The PDK used here is ASAP7 with modified .lib files: the timing, capacitance and power values were changed, while the .lef, .gds and wire RC files are unchanged. All results below are for the modified .lib, and differ from what the original PDK gives.

## config.mk

```make
export PLATFORM = asap7
export DESIGN_NAME = uart_tx
export DESIGN_NICKNAME = d
export VERILOG_FILES = /design/src/rtl/uart_tx.sv
export SDC_FILE = /design/constraint.sdc
export NUM_CORES = 1
export LEC_CHECK = 0
export BUFFER_PORTS_ARGS = -buffer_cell BUFx2_ASAP7_75t_R
export CORE_MARGIN = 1
export CORE_UTILIZATION = 45
export CORNER = TC
export DETAILED_ROUTE_END_ITERATION = 7
export MAX_ROUTING_LAYER = M5
export PLACE_DENSITY_LB_ADDON = 0.2
export SETUP_SLACK_MARGIN = 30.0
export SLEW_MARGIN = 20
export SYNTH_ARGS = -nofsm -noshare
export SYNTH_HDL_FRONTEND = slang
export SYNTH_SLANG_ARGS = --single-unit
export TC_NLDM_LIB_FILES = /design/modified/asap7sc7p5t_AO_RVT_TT_nldm_211120.lib /design/modified/asap7sc7p5t_INVBUF_RVT_TT_nldm_220122.lib /design/modified/asap7sc7p5t_OA_RVT_TT_nldm_211120.lib /design/modified/asap7sc7p5t_SIMPLE_RVT_TT_nldm_211120.lib /design/modified/asap7sc7p5t_SEQ_RVT_TT_nldm_220123.lib
```

## constraint.sdc

```tcl
# times in ps, capacitances in fF
create_clock -name tick_i -period 195 [get_ports tick_i]
set_input_delay 9.75 -clock tick_i [delete_from_list [all_inputs] [get_ports tick_i]]
set_output_delay 9.75 -clock tick_i [all_outputs]
set_load 5 [all_outputs]
```

## src/rtl/uart_tx.sv

```systemverilog
// uart_tx: UART transmitter. Serialises one byte per frame onto tx_bit_o: a start bit,
// DATA_BITS data bits LSB first, an optional parity bit and STOP_BITS stop bits. Each bit
// occupies one tick of the baud clock. A one-entry holding register lets a new byte be
// queued while a frame is on the line, so frames can follow each other without an idle tick.
//
// Ports:
//   tick_i      baud clock; all state changes on its rising edge
//   rst_ni      asynchronous reset, active low
//   tx_en_i     1 = block advances; 0 = all state and outputs frozen, inputs ignored
//   tx_start_i  request to load data_in_i into the holding register (taken when tx_ready_o=1)
//   data_in_i   byte to send; bits above DATA_BITS-1 are ignored
//   tx_ready_o  holding register empty
//   tx_busy_o   frame on the line (start bit through last stop bit)
//   tx_done_o   one-tick pulse after the final stop bit has completed
//   tx_bit_o    serial line, idle high
module uart_tx #(
  parameter int unsigned DATA_BITS  = 8,
  parameter bit          PARITY_EN  = 1'b0,
  parameter bit          PARITY_ODD = 1'b0,
  parameter int unsigned STOP_BITS  = 1
) (
  input  logic       tick_i,
  input  logic       rst_ni,
  input  logic       tx_en_i,
  input  logic       tx_start_i,
  input  logic [7:0] data_in_i,
  output logic       tx_ready_o,
  output logic       tx_busy_o,
  output logic       tx_done_o,
  output logic       tx_bit_o
);

  typedef enum logic [2:0] {StIdle, StStart, StData, StParity, StStop} state_e;

  localparam logic [2:0] DataLast = 3'(DATA_BITS - 1);
  localparam logic [2:0] StopLast = 3'(STOP_BITS - 1);
  localparam logic [7:0] DataMask = 8'((1 << DATA_BITS) - 1);

  state_e     state_q, state_d;
  logic [2:0] cnt_q, cnt_d;
  logic [7:0] shift_q, shift_d;
  logic [7:0] hold_q, hold_d;
  logic       hold_valid_q, hold_valid_d;
  logic       par_q, par_d;
  logic       tx_bit_q, tx_bit_d;
  logic       tx_busy_q, tx_busy_d;
  logic       tx_done_q, tx_done_d;
  logic       tx_ready_q, tx_ready_d;

  logic accept, load, data_last, stop_last;

  assign accept    = tx_start_i & tx_ready_q;
  assign data_last = (cnt_q == DataLast);
  assign stop_last = (cnt_q == StopLast);
  // Hold moves to the shifter when idle, or at the end of the last stop bit (back-to-back).
  assign load      = hold_valid_q & ((state_q == StIdle) | ((state_q == StStop) & stop_last));

  // State register: everything freezes while tx_en_i is low.
  always_ff @(posedge tick_i or negedge rst_ni) begin
    if (!rst_ni) begin
      state_q      <= StIdle;
      cnt_q        <= '0;
      shift_q      <= '0;
      hold_q       <= '0;
      hold_valid_q <= 1'b0;
      par_q        <= 1'b0;
      tx_bit_q     <= 1'b1;
      tx_busy_q    <= 1'b0;
      tx_done_q    <= 1'b0;
      tx_ready_q   <= 1'b1;
    end else if (tx_en_i) begin
      state_q      <= state_d;
      cnt_q        <= cnt_d;
      shift_q      <= shift_d;
      hold_q       <= hold_d;
      hold_valid_q <= hold_valid_d;
      par_q        <= par_d;
      tx_bit_q     <= tx_bit_d;
      tx_busy_q    <= tx_busy_d;
      tx_done_q    <= tx_done_d;
      tx_ready_q   <= tx_ready_d;
    end
  end

  // Next-state: sequencing, bit counter, shifter and holding register.
  always_comb begin
    state_d = state_q;
    cnt_d   = cnt_q;
    shift_d = shift_q;
    par_d   = par_q;
    unique case (state_q)
      StIdle: begin
        if (hold_valid_q) state_d = StStart;
      end
      StStart: begin
        shift_d = shift_q >> 1;
        cnt_d   = '0;
        state_d = StData;
      end
      StData: begin
        if (data_last) begin
          cnt_d   = '0;
          state_d = PARITY_EN ? StParity : StStop;
        end else begin
          cnt_d   = cnt_q + 3'd1;
          shift_d = shift_q >> 1;
        end
      end
      StParity: begin
        cnt_d   = '0;
        state_d = StStop;
      end
      StStop: begin
        if (stop_last) begin
          cnt_d   = '0;
          state_d = hold_valid_q ? StStart : StIdle;
        end else begin
          cnt_d = cnt_q + 3'd1;
        end
      end
      default: state_d = StIdle;
    endcase

    if (load) begin
      shift_d = hold_q;
      par_d   = (^(hold_q & DataMask)) ^ PARITY_ODD;
    end

    hold_d       = hold_q;
    hold_valid_d = hold_valid_q & ~load;
    // An accept on the same edge as a transfer refills the hold immediately.
    if (accept) begin
      hold_d       = data_in_i;
      hold_valid_d = 1'b1;
    end
  end

  // Registered outputs: the value each output takes after the coming edge.
  always_comb begin
    tx_bit_d   = tx_bit_q;
    tx_busy_d  = tx_busy_q;
    tx_done_d  = 1'b0;
    tx_ready_d = ~hold_valid_d;
    unique case (state_q)
      StIdle: begin
        if (hold_valid_q) begin
          tx_bit_d  = 1'b0;
          tx_busy_d = 1'b1;
        end
      end
      StStart: tx_bit_d = shift_q[0];
      StData: begin
        if (data_last) tx_bit_d = PARITY_EN ? par_q : 1'b1;
        else           tx_bit_d = shift_q[0];
      end
      StParity: tx_bit_d = 1'b1;
      StStop: begin
        tx_bit_d = 1'b1;
        if (stop_last) begin
          tx_done_d = 1'b1;
          if (hold_valid_q) tx_bit_d = 1'b0;
          else              tx_busy_d = 1'b0;
        end
      end
      default: tx_bit_d = 1'b1;
    endcase
  end

  assign tx_bit_o   = tx_bit_q;
  assign tx_busy_o  = tx_busy_q;
  assign tx_done_o  = tx_done_q;
  assign tx_ready_o = tx_ready_q;

endmodule

```

## asap7_excerpts/config.mk

```make
# From asap7/config.mk (excerpt)
# A value set with ?= is a default, which the design's own settings replace.
export DONT_USE_CELLS          = *x1p*_ASAP7* *xp*_ASAP7*
export DONT_USE_CELLS          += SDF* ICG*
export MIN_ROUTING_LAYER       ?= M2
export MIN_CLK_ROUTING_LAYER   ?= M4
export MAX_ROUTING_LAYER       ?= M7
```

## asap7_excerpts/tech.lef

```lef
# From asap7/lef/asap7_tech_1x_201209.lef (excerpt)
LAYER M2
  TYPE ROUTING ;
  DIRECTION HORIZONTAL ;
  WIDTH 0.018 ;
  PITCH 0.045 0.036 ;
END M2
LAYER M3
  TYPE ROUTING ;
  DIRECTION VERTICAL ;
  PITCH 0.036 ;
  WIDTH 0.018 ;
END M3
LAYER M4
  TYPE ROUTING ;
  DIRECTION HORIZONTAL ;
  PITCH 0.048 ;
  WIDTH 0.024 ;
END M4
LAYER M5
  TYPE ROUTING ;
  DIRECTION VERTICAL ;
  PITCH 0.048 ;
  WIDTH 0.024 ;
END M5
LAYER M6
  TYPE ROUTING ;
  DIRECTION HORIZONTAL ;
  PITCH 0.064 ;
  WIDTH 0.032 ;
END M6
LAYER M7
  TYPE ROUTING ;
  DIRECTION VERTICAL ;
  PITCH 0.064 ;
  WIDTH 0.032 ;
  TYPE ROUTING ;
  DIRECTION VERTICAL ;
END M7
# From asap7/lef/asap7sc7p5t_28_R_1x_220121a.lef (excerpt)
SITE asap7sc7p5t
  CLASS CORE ;
  SIZE 0.054 BY 0.270 ;
END asap7sc7p5t
```

## asap7_excerpts/setRC.tcl

```tcl
# From asap7/setRC.tcl (excerpt)
# kohm/um and fF/um, for estimates until the routed wires are extracted.
set_layer_rc -layer M2 -resistance 4.62311E-02 -capacitance 1.84542E-01
set_layer_rc -layer M3 -resistance 3.63251E-02 -capacitance 1.53955E-01
set_layer_rc -layer M4 -resistance 2.03083E-02 -capacitance 1.89434E-01
set_layer_rc -layer M5 -resistance 1.93005E-02 -capacitance 1.71593E-01
set_layer_rc -layer M6 -resistance 1.18619E-02 -capacitance 1.76146E-01
set_layer_rc -layer M7 -resistance 1.25311E-02 -capacitance 1.47030E-01
set_wire_rc -signal -resistance 3.23151E-02 -capacitance 1.73323E-01
set_wire_rc -clock -resistance 5.13971E-02 -capacitance 1.44549E-01
```

## asap7_excerpts/modified/cells.lib

```liberty
/* Modified .lib (not the original ASAP7 values) */
/* Excerpt of the modified library that the flow read. Cells: for some kinds of gate, the type with
   the most total area after synthesis. Some cells of the worst setup path after synthesis are
   included. Some of that path's arcs have their delay table, with only the index points near the
   path's slews and loads. Where several tables fit an arc's edges, the slowest sets its delay;
   tables that set no delay on this path are left out. Further tables are examples, with their first
   few index points only. All files have the units and conditions of the first. Other cells,
   attributes and tables are omitted. */
/* /design/modified/asap7sc7p5t_AO_RVT_TT_nldm_211120.lib (modified) */
library (asap7sc7p5t_AO_RVT_TT_nldm_211120) {
  delay_model : table_lookup;
  capacitive_load_unit (1,ff);
  leakage_power_unit : "1pW";
  time_unit : "1ps";
  voltage_unit : "1V";
  input_threshold_pct_fall : 50;
  input_threshold_pct_rise : 50;
  nom_voltage : 0.7;
  output_threshold_pct_fall : 50;
  output_threshold_pct_rise : 50;
  slew_lower_threshold_pct_fall : 10;
  slew_lower_threshold_pct_rise : 10;
  slew_upper_threshold_pct_fall : 90;
  slew_upper_threshold_pct_rise : 90;
  lu_table_template (delay_template_7x7_x1) {
    variable_1 : input_net_transition;
    variable_2 : total_output_net_capacitance;
  }
  power_lut_template (power_template_7x7_x1) {
    variable_1 : input_transition_time;
    variable_2 : total_output_net_capacitance;
  }
  cell (AO21x1_ASAP7_75t_R) {
    area : 0.08748;
    leakage_power () {
      value : 97.0664;
    }
    pin (Y) {
      direction : output;
      function : "(A1 * A2) + (B)";
      internal_power () {
        related_pin : "B";
        when : "(!A1 * !A2)";
        rise_power (power_template_7x7_x1) {
          index_1 ("5, 10, 20");
          index_2 ("0.72, 1.44");
          values ( \
            "0.0919755, 0.0956647", \
            "0.0881899, 0.0916707", \
            "0.0844808, 0.0874143" \
          );
        }
      }
    }
    pin (A1) {
      direction : input;
      capacitance : 0.772875;
    }
    pin (A2) {
      direction : input;
      capacitance : 0.792328;
    }
    pin (B) {
      direction : input;
      capacitance : 0.793324;
    }
  }
  cell (AOI22x1_ASAP7_75t_R) {
    area : 0.1458;
    pin (Y) {
      direction : output;
      function : "(!A1 * !B1) + (!A1 * !B2) + (!A2 * !B1) + (!A2 * !B2)";
      timing () {
        related_pin : "A2";
        timing_sense : negative_unate;
        timing_type : combinational;
        when : "(A1 * !B1 * B2)";
        cell_rise (delay_template_7x7_x1) {
          index_1 ("10, 20, 40");
          index_2 ("0.72, 1.44");
          values ( \
            "9.76152, 12.0099", \
            "12.1234, 14.3628", \
            "15.6346, 18.6245" \
          );
        }
      }
    }
    pin (A1) {
      direction : input;
      capacitance : 1.48904;
    }
    pin (A2) {
      direction : input;
      capacitance : 1.6756;
    }
    pin (B1) {
      direction : input;
      capacitance : 1.35866;
    }
    pin (B2) {
      direction : input;
      capacitance : 1.55868;
    }
  }
}
/* /design/modified/asap7sc7p5t_INVBUF_RVT_TT_nldm_220122.lib (modified) */
library (asap7sc7p5t_INVBUF_RVT_TT_nldm_211120) {
  lu_table_template (delay_template_7x7_x1) {
    variable_1 : input_net_transition;
    variable_2 : total_output_net_capacitance;
  }
  cell (BUFx6f_ASAP7_75t_R) {
    area : 0.1458;
    leakage_power () {
      value : 266.027;
    }
    pin (Y) {
      direction : output;
      function : "A";
      timing () {
        related_pin : "A";
        timing_sense : positive_unate;
        timing_type : combinational;
        cell_fall (delay_template_7x7_x1) {
          index_1 ("20, 40");
          index_2 ("2.88, 5.76, 11.52");
          values ( \
            "21.8982, 24.1833, 28.0641", \
            "28.0919, 30.4904, 34.506" \
          );
        }
      }
    }
    pin (A) {
      direction : input;
      capacitance : 1.17881;
    }
  }
  cell (INVx1_ASAP7_75t_R) {
    area : 0.04374;
    leakage_power () {
      value : 41.9502;
    }
    pin (Y) {
      direction : output;
      function : "!A";
      timing () {
        related_pin : "A";
        timing_sense : negative_unate;
        timing_type : combinational;
        cell_rise (delay_template_7x7_x1) {
          index_1 ("5, 10, 20");
          index_2 ("0.72, 1.44, 2.88");
          values ( \
            "4.69686, 6.69205, 10.5913", \
            "5.91556, 7.89881, 11.7728", \
            "7.88338, 10.3826, 14.3919" \
          );
        }
      }
    }
    pin (A) {
      direction : input;
      capacitance : 0.607529;
    }
  }
}
/* /design/modified/asap7sc7p5t_OA_RVT_TT_nldm_211120.lib (modified) */
library (asap7sc7p5t_OA_RVT_TT_nldm_211120) {
  lu_table_template (delay_template_7x7_x1) {
    variable_1 : input_net_transition;
    variable_2 : total_output_net_capacitance;
  }
  power_lut_template (power_template_7x7_x1) {
    variable_1 : input_transition_time;
    variable_2 : total_output_net_capacitance;
  }
  cell (OAI21x1_ASAP7_75t_R) {
    area : 0.11664;
    leakage_power () {
      value : 95.2578;
    }
    pin (Y) {
      direction : output;
      function : "(!A1 * !A2) + (!B)";
      timing () {
        related_pin : "A1";
        timing_sense : negative_unate;
        timing_type : combinational;
        cell_rise (delay_template_7x7_x1) {
          index_1 ("5, 10, 20");
          index_2 ("0.72, 1.44, 2.88");
          values ( \
            "6.50891, 8.30428, 11.8674", \
            "7.46462, 9.27801, 12.8637", \
            "9.44698, 11.3545, 14.9526" \
          );
        }
      }
      internal_power () {
        related_pin : "B";
        when : "(!A1 * A2)";
        rise_power (power_template_7x7_x1) {
          index_1 ("5, 10, 20");
          index_2 ("0.72, 1.44");
          values ( \
            "0.248212, 0.250878", \
            "0.240982, 0.24581", \
            "0.23784, 0.239251" \
          );
        }
      }
    }
    pin (A1) {
      direction : input;
      capacitance : 1.29038;
    }
    pin (A2) {
      direction : input;
      capacitance : 1.1049;
    }
    pin (B) {
      direction : input;
      capacitance : 1.4508;
    }
  }
}
/* /design/modified/asap7sc7p5t_SIMPLE_RVT_TT_nldm_211120.lib (modified) */
library (asap7sc7p5t_SIMPLE_RVT_TT_nldm_211120) {
  lu_table_template (delay_template_7x7_x1) {
    variable_1 : input_net_transition;
    variable_2 : total_output_net_capacitance;
  }
  cell (AND2x2_ASAP7_75t_R) {
    area : 0.08748;
    pin (Y) {
      direction : output;
      function : "(A * B)";
      timing () {
        related_pin : "B";
        timing_sense : positive_unate;
        timing_type : combinational;
        cell_fall (delay_template_7x7_x1) {
          index_1 ("10, 20");
          index_2 ("2.88, 5.76");
          values ( \
            "14.2857, 17.4627", \
            "16.4783, 19.6641" \
          );
        }
      }
    }
    pin (A) {
      direction : input;
      capacitance : 0.623491;
    }
    pin (B) {
      direction : input;
      capacitance : 0.678955;
    }
  }
  cell (AND4x1_ASAP7_75t_R) {
    area : 0.10206;
    leakage_power () {
      value : 107.79;
    }
    pin (Y) {
      direction : output;
      function : "(A * B * C * D)";
    }
    pin (A) {
      direction : input;
      capacitance : 0.76706;
    }
    pin (B) {
      direction : input;
      capacitance : 0.712752;
    }
    pin (C) {
      direction : input;
      capacitance : 0.708602;
    }
    pin (D) {
      direction : input;
      capacitance : 0.732435;
    }
  }
  cell (NAND2x1_ASAP7_75t_R) {
    area : 0.08748;
    leakage_power () {
      value : 65.6896;
    }
    pin (Y) {
      direction : output;
      function : "(!A) + (!B)";
      timing () {
        related_pin : "A";
        timing_sense : negative_unate;
        timing_type : combinational;
        cell_rise (delay_template_7x7_x1) {
          index_1 ("5, 10");
          index_2 ("0.72, 1.44, 2.88");
          values ( \
            "7.8866, 10.1394, 14.5333", \
            "9.1903, 11.517, 15.8963" \
          );
        }
      }
    }
    pin (A) {
      direction : input;
      capacitance : 1.03969;
    }
    pin (B) {
      direction : input;
      capacitance : 1.03985;
    }
  }
  cell (NOR2x1_ASAP7_75t_R) {
    area : 0.08748;
    leakage_power () {
      value : 60.7265;
    }
    pin (Y) {
      direction : output;
      function : "(!A * !B)";
      timing () {
        related_pin : "A";
        timing_sense : negative_unate;
        timing_type : combinational;
        cell_rise (delay_template_7x7_x1) {
          index_1 ("5, 10, 20");
          index_2 ("0.72, 1.44");
          values ( \
            "6.45732, 8.40936", \
            "7.50346, 9.4709", \
            "9.16443, 11.3537" \
          );
        }
      }
    }
    pin (A) {
      direction : input;
      capacitance : 1.31178;
    }
    pin (B) {
      direction : input;
      capacitance : 1.33251;
    }
  }
  cell (OR3x1_ASAP7_75t_R) {
    area : 0.08748;
    leakage_power () {
      value : 83.9685;
    }
    pin (Y) {
      direction : output;
      function : "(A) + (B) + (C)";
    }
    pin (A) {
      direction : input;
      capacitance : 0.804452;
    }
    pin (B) {
      direction : input;
      capacitance : 0.752164;
    }
    pin (C) {
      direction : input;
      capacitance : 0.752553;
    }
  }
  cell (OR4x1_ASAP7_75t_R) {
    area : 0.10206;
    pin (Y) {
      direction : output;
      function : "(A) + (B) + (C) + (D)";
      timing () {
        related_pin : "D";
        timing_sense : positive_unate;
        timing_type : combinational;
        cell_fall (delay_template_7x7_x1) {
          index_1 ("5, 10, 20");
          index_2 ("0.72, 1.44, 2.88");
          values ( \
            "31.1729, 34.6331, 40.2421", \
            "32.0319, 35.4814, 41.0896", \
            "33.6166, 37.0839, 42.6915" \
          );
        }
      }
    }
    pin (A) {
      direction : input;
      capacitance : 0.810798;
    }
    pin (B) {
      direction : input;
      capacitance : 0.750523;
    }
    pin (C) {
      direction : input;
      capacitance : 0.744977;
    }
    pin (D) {
      direction : input;
      capacitance : 0.771436;
    }
  }
  cell (TIEHIx1_ASAP7_75t_R) {
    area : 0.04374;
    leakage_power () {
      value : 0.587478;
    }
    pin (H) {
      direction : output;
      function : "1";
    }
  }
  cell (XNOR2x1_ASAP7_75t_R) {
    area : 0.17496;
    leakage_power () {
      value : 176.584;
    }
    pin (Y) {
      direction : output;
      function : "(A * B) + (!A * !B)";
      timing () {
        related_pin : "B";
        timing_sense : positive_unate;
        timing_type : combinational;
        when : "A";
        cell_fall (delay_template_7x7_x1) {
          index_1 ("10, 20, 40");
          index_2 ("1.44, 2.88");
          values ( \
            "15.3337, 18.4995", \
            "17.8356, 20.9929", \
            "21.9852, 25.2073" \
          );
        }
      }
    }
    pin (A) {
      direction : input;
      capacitance : 1.51956;
    }
    pin (B) {
      direction : input;
      capacitance : 1.51635;
    }
  }
}
/* /design/modified/asap7sc7p5t_SEQ_RVT_TT_nldm_220123.lib (modified) */
library (asap7sc7p5t_SEQ_RVT_TT_nldm_220123) {
  lu_table_template (delay_template_7x7) {
    variable_1 : input_net_transition;
    variable_2 : total_output_net_capacitance;
  }
  power_lut_template (passive_power_template_7x1) {
    variable_1 : input_transition_time;
  }
  cell (DFFASRHQNx1_ASAP7_75t_R) {
    area : 0.37908;
    leakage_power () {
      value : 158.705;
    }
    pin (QN) {
      direction : output;
      function : "IQN";
      timing () {
        related_pin : "CLK";
        timing_sense : non_unate;
        timing_type : rising_edge;
        cell_fall (delay_template_7x7) {
          index_1 ("5, 10, 20");
          index_2 ("0.72, 1.44, 2.88");
          values ( \
            "47.6078, 52.901, 61.1667", \
            "49.1653, 54.4707, 62.7403", \
            "52.2205, 57.5274, 65.7986" \
          );
        }
      }
    }
    pin (CLK) {
      direction : input;
      capacitance : 0.449012;
      internal_power () {
        when : "(!D * !RESETN * !SETN * !QN)";
        rise_power (passive_power_template_7x1) {
          index_1 ("5, 10");
          values ( \
            "0.226962, 0.224492" \
          );
        }
      }
    }
    pin (D) {
      direction : input;
      capacitance : 0.544829;
    }
    pin (RESETN) {
      direction : input;
      capacitance : 0.717596;
    }
    pin (SETN) {
      direction : input;
      capacitance : 1.04707;
    }
    ff (IQN,IQNN) {
      clear : "!SETN";
      clocked_on : "CLK";
      next_state : "!D";
      preset : "!RESETN";
    }
  }
}
```

The following results are with the modified .lib, not the original.
== Yosys cells after proc, flatten, opt, wreduce, memory -nomap -nowiden ==
Index checks and enable logic that the tools add are counted.
Cells by class
  add/sub/neg operators: 1
  equal/unequal tests: 10
  mux-type cells: 23
  bitwise gates (word level): 7
  reduce and logical (&&, ||, !) cells: 12
Operators by type and width (count)
  2-to-1 mux 8 bit: 2
  one-hot mux 8 bit (2 select lines): 1
  2-to-1 mux 3 bit: 5
  one-hot mux 3 bit (5 select lines): 1
  2-to-1 mux 1 bit: 11
  one-hot mux 3 bit (3 select lines): 1
  inequality test 2 bit (second input constant): 4
  == test 3 x 2 -> 1 bit (second input constant): 2
  == test 3 bit (second input constant): 2
  logical NOT 3 bit: 2
  AND reduction 2 bit: 3
  nonzero test 3 bit: 2
  AND reduction 5 bit: 1
  AND 1 bit: 4
  one-hot mux 1 bit (4 select lines): 1
  AND reduction 4 bit: 1
  adder 3 x 1 -> 3 bit (second input constant): 1
  == test 3 x 1 -> 1 bit (second input constant): 1
  inequality test 3 bit (second input constant): 1
  AND reduction 3 bit: 1
  NOT 1 bit: 2
  one-hot mux 1 bit (2 select lines): 1
  nonzero test 2 bit: 1
  OR reduction 2 bit: 1
  OR 1 bit: 1
Word-level totals
  register bits after elaboration: 27
  bits of input ports: 12
  output and inout bits: 4
  word-level logic and storage cells: 62

== Longest topological paths before layout ==
  word-level depth: 8
  gate-level depth with buffers: 6
  mapped depth without buffers: 4

== Worst setup path before layout ==
OpenSTA, ideal clock, no wires.
  kind: register -> register
  start: register state_q[0]
  end: register cnt_q[2]
  library setup time: 19.9 ps
  arrival: 171.4 ps
  data required time: 175.1 ps
  path slack: 3.7 ps
  stages on the path, launching flop included: 6
  buffers on the path: 1
  period minus slack after synthesis: 191.3 ps
  cell sequence: DFFASRHQNx1 -> BUFx6f -> AND2x2 -> XNOR2x1 -> OR4x1 -> AOI22x1
On the way
  longest elaborated chain between the ends: 4
  elaborated cells on any way between the ends: 8
  classes of those cells: 4 x eq/ne; 1 x mux; 3 x reduce/logical
RTL lines
  from (decl): line 39  | state_e state_q, state_d;
  from (signal assigned): line 61  | state_q <= StIdle;
  from (signal assigned): line 72  | state_q <= state_d;
  == test 3 x 1 -> 1 bit / == test 3 x 2 -> 1 bit (equally long branches): line 91  | unique case (state_q)
  OR reduction 2 bit (no source line)
  nonzero test 3 bit (no source line)
  AND reduction 2 bit (no source line)
  to (signal assigned): line 73  | cnt_q <= cnt_d;
  to (decl): line 40  | logic [2:0] cnt_q, cnt_d;
Parallel ways exist; a longest one is shown, timed or not.
A chain may end at the register's enable or synchronous reset.

== Worst setup path in the final report ==
  start: register state_q[1]
  end: register cnt_q[2]
Same word-level chain as after synthesis.

== Cells and area after synthesis, for the excerpt's cell types ==
Instances and area
  DFFASRHQNx1: count 27, area of all instances 10.235 µm²
  AO21x1: count 26, area of all instances 2.274 µm²
  OAI21x1: count 9, area of all instances 1.050 µm²
  AND4x1: count 10, area of all instances 1.021 µm²
  OR3x1: count 10, area of all instances 0.875 µm²
  NOR2x1: count 9, area of all instances 0.787 µm²
  BUFx6f: count 5, area of all instances 0.729 µm²
  NAND2x1: count 7, area of all instances 0.612 µm²
  INVx1: count 12, area of all instances 0.525 µm²
  OR4x1: count 3, area of all instances 0.306 µm²
  AND2x2: count 3, area of all instances 0.262 µm²
  XNOR2x1: count 1, area of all instances 0.175 µm²
  AOI22x1: count 1, area of all instances 0.146 µm²
  TIEHIx1: count 1, area of all instances 0.044 µm²
  other types (20): count 32, area of all instances 3.995 µm²
  all cells: count 156, area of all instances 23.036 µm²

== Cell delays on the worst setup path before layout ==
OpenSTA, ideal clock, no wires.
Launch
  kind: register -> register
  clock arrival at the launching flip-flop: 0.0 ps
Arc by arc
  DFFASRHQNx1: timing arc CLK->QN, transitions rise->fall, input slew 0.0 ps, fanout 2, load 2.36 fF, arc delay 56.6 ps
  BUFx6f: timing arc A->Y, transitions fall->fall, input slew 31.3 ps, fanout 10, load 8.17 fF, arc delay 29.4 ps
  AND2x2: timing arc B->Y, transitions fall->fall, input slew 15.0 ps, fanout 5, load 4.78 fF, arc delay 17.5 ps
  XNOR2x1: timing arc B->Y, transitions fall->fall, input slew 12.5 ps, fanout 3, load 2.85 fF, arc delay 19.1 ps
  OR4x1: timing arc D->Y, transitions fall->fall, input slew 18.6 ps, fanout 1, load 1.68 fF, arc delay 37.8 ps
  AOI22x1: timing arc A2->Y, transitions fall->rise, input slew 17.7 ps, fanout 1, load 0.54 fF, arc delay 11.0 ps
End of the path
  arrival: 171.4 ps
  data required time: 175.1 ps
  path slack: 3.7 ps

The following results are with the modified .lib, not the original.
==> qor.txt <==
========================================================================================
Stage delay of the slowest cell on the critical path ......................        73 ps
Clock tree from TritonCTS .................................................        built
Final nets ................................................................          254
Relative contribution of combinational cells to total power ...............        63.8%
Clock group share of total power ..........................................         7.0%
Synth top area cells ...................................................... DFFASRHQNx1 (44%), AO21x1 (9.9%), OAI21x1 (4.6%)
First-pass GRT wire length ................................................  766 microns
Maximum number of pins on one net before global-route repair ..............           17
Overall Global Routing Usage ..............................................       8.832%
Sequential cell area ......................................................  10.24 sq um
Clock slew at the register clock pins of the worst setup and hold paths ...        47 ps
I/O pin cnt ...............................................................           16
Slowest cell on the critical path .........................................  DFFASRHQNx1
Detail Route M4 WL ........................................................   34 microns
Clk root buf ..............................................................        BUFx2
Slack of the critical path ................................................     2.924 ps
Switching share of power ..................................................       46.83%
Library cells used by synthesis ...........................................           34
Die outline width ......................................................... 9.154 microns
Internal power ............................................................  0.0005436 W
Multi-input logic area ....................................................  10.53 sq um
Final design instance area without fill ...................................  30.30 sq um
# setup viols final .......................................................            0
Clock buffer depth ........................................................            2
Fraction of the mapped netlist area in adder cells ........................           0%
Worst EP arrival ..........................................................       235 ps
Overall die height ........................................................ 9.154 microns
Worst setup SP type .......................................................    flip-flop
Sequential-to-total area share from yosys stat ............................       44.43%
Net switching power of the design .........................................  0.0004789 W
Final routed wire length divided by cell count ............................ 1.563 microns
Maximum level of the CTS H-tree ...........................................            1
Initial Util ..............................................................       46.04%
Total routed wire length on the M2 layer ..................................  180 microns
Critical path required time ...............................................       238 ps
VDD IR max ................................................................     7.840 mV
Core Region ...............................................................  50.04 sq um
Synthesized instance count ................................................          156
Synthesized area ..........................................................  23.04 sq um
Final count of pins violating max slew ....................................            0
Bufs and invs on worst path ...............................................            1
Antenna Violating Nets Remaining ..........................................            0
Latest clock arrival within the worst-skew pair ...........................        55 ps
Detailed-route wire length ................................................  458 microns
Vias per cell .............................................................        6.031
Number of global-route vias before repair .................................         1710
Crit end category .........................................................    flip-flop
Critical path peak fanout .................................................            5
Synthesized flop and latch total ..........................................           27
Routed wire length on M3 ..................................................  237 microns
Share of final-layout standard cells stronger than drive strength 1 .......       37.76%
Power per cell area ....................................................... 33750 nW/um^2
CP cell instances ......................................................... BUFx3 > AND2x4 > XNOR2x1 > OR4x1 > AOI22x1
I/O Buffers ...............................................................           15
Worst clock skew on the final layout ......................................     7.102 ps
Iteration-0 DRC Markers ...................................................           29
Leakage power .............................................................     14.92 nW
Post-synth top area share .................................................       44.43%
Final Hold Viols ..........................................................            0
Total number of clock tree sinks ..........................................           27
Remaining global-route overflow ...........................................            0
Fill cells ................................................................          277
DRC violation count after routing .........................................            0
Ant diodes ................................................................            0
Last weighted congestion value of the routability-driven placer ...........       0.5147
Simple-gate portion of the synthesized area ...............................       21.65%
Final cycle utilization of the critical path ..............................       98.50%
Unrepaired setup endpoints after global routing ...........................         true
Top cell type by total area after synthesis ...............................  DFFASRHQNx1
Type of the most critical hold path .......................................    in -> reg
Post-Place Setup Slack ....................................................     3.513 ps
Critical path class .......................................................   reg -> reg
Total CTS buffers .........................................................            3
Post-synthesis average cell area .......................................... 0.1477 sq um
Number of cell rows .......................................................           26
Fmax ......................................................................     5206 MHz
Compound-gate portion of the synthesized area .............................       22.22%
Number of search-and-repair iterations in the first detailed-routing pass .            2
Relative contribution of sequential cells to total power ..................        29.2%
Headroom to the max-slew limit ............................................       77.56%
Worst-margin pin slew .....................................................     71.81 ps
Dpl hpwl .................................................................. 305.9 microns
Xor-xnor portion of the synthesized cell area .............................       1.519%
Layout overhead on the synthesized area ...................................       31.52%
Worst path top cell family by delay .......................................   flip-flops
Yosys warns ...............................................................            1
Largest family of logic cells by synthesized area ......................... compound AO/OA/AOI/OAI gates
Total placed instance area ................................................  26.43 sq um
Die ar. ...................................................................  83.80 sq um
# Max-Cap Violations ......................................................            0
Run status ................................................................ complete, no violations
Final critical-path required period .......................................     192.1 ps
Via count .................................................................         1767
========================================================================================
==> layout make-up <==
type	count	area share, %
Inverter	13	1.973
Tie cell	27	3.898
Timing Repair Buffer	69	19.59
Tap cell	52	5.005
Clock buffer	3	0.7218
Multi-Input combinational cell	101	34.75
Sequential cell	27	33.78
Clock inverter	1	0.2887
==> worst min-delay path: stages <==
cell,delay [ps]
BUFx2,13
BUFx2,30
OAI21x1,7
AO21x1,16
==> Yosys cell counts, drive strengths merged <==
| cell | instances |
|---|---|
| OR3 | 10 |
| AO22 | 2 |
| NAND3 | 1 |
| BUF | 14 |
| AO31 | 1 |
| AND5 | 1 |
| AOI21 | 2 |
| AO21 | 26 |
| OAI21 | 9 |
| AND2 | 3 |
| OR4 | 3 |
| XOR2 | 1 |
| AO32 | 1 |
| AND3 | 4 |
| NAND2 | 7 |
| DFFASRHQN | 27 |
| NOR2 | 10 |
| TIEHI | 1 |
| AOI22 | 1 |
| INV | 13 |
| AND4 | 11 |
| XNOR2 | 1 |
| OA211 | 2 |
| OA21 | 4 |
| OAI22 | 1 |
==> state kept, by name, indices dropped and copies added (netlist names) <==
signal / count
tx_bit_o: 1
hold_valid_q: 1
tx_done_o: 1
shift_q: 8
state_q: 3
tx_ready_o: 1
hold_q: 8
tx_busy_o: 1
cnt_q: 3
==> logic make-up (layout without fill, tap and decap cells) <==
logic type	Yosys count	in the layout
DFF	27	27
and+or+nand+nor	50	50
AOI/OAI and AO/OA	49	49
buffers and inverters	27	86
other	1	27
xor gates and xnor gates	2	2
==> power groups by stage <==
stage | clock (W) | combinational, W | sequential [W]
floorplan | 0 | 0.000535 | 0.000277
global placement | 0 | 0.000541 | 0.000309
detailed placement | 0 | 0.000550 | 0.000308
global route | 0.0000743 | 0.000678 | 0.000304
CTS | 0.0000712 | 0.000626 | 0.000298
finish | 0.0000714 | 0.000652 | 0.000299
==> layer usage <==
metal	part of all wire, %	GRT usage (%)
M7	0	-
M5	1.3	1.351
M4	7.4	1.772
M3	52	14.39
M2	39	15.24
M6	0	-
==> repair_timing <==
item | CTS | global route
resized for setup | 8 | 8
setup buffers | 8 | 1
hold endpoints to repair | 27 | 0
setup endpoints to repair | 26 | 23
hold buffers | 32 | 0
pin swaps | 5 | 8
==> through the flow <==
stage	TNS [ps]	util (%)	power (W)	hold slack [ps]	std cells
final	0	60.55	0.001022	3.968	293
after global routing	-6.696	60.55	0.001056	2.783	293
after CTS	0	59.85	0.0009952	1.886	292
after detailed placement	0	52.83	0.0008584	22.96	248
after global placement	0	52.83	0.0008495	22.07	248
after floorplan	0	-	0.0008116	-14.52	182
==> placed cells by master, fill, tap and decap left out, types with 2 or more instances in the layout <==
cell	count
BUFx6f	8
AND2x2	2
BUFx2	46
OA211x2	2
INVx2	2
AND3x4	2
OA21x2	4
BUFx3	16
DFFASRHQNx1	27
NOR2x1	9
INVx1	11
OAI21x1	9
TIEHIx1	27
AO21x1	26
OR3x1	10
AND4x1	10
NAND2x1	7
AOI21x1	2
OR4x1	3
BUFx4f	2
==> final timing paths <==
path	startpoint	end	slack, ps	depth (start not counted)
setup reg to reg	state_q[1]	cnt_q[2]	3	5
hold / removal	tx_en_i	state_q[2]	4	4
setup / recovery	state_q[1]	cnt_q[2]	3	5
min in group asynchronous	rst_ni	hold_q[4]	13	5
hold reg to reg	tx_done_o	tx_done_o	55	2
max in group asynchronous	rst_ni	tx_bit_o	130	5
Note: power is estimated with default switching activity, not from simulation.
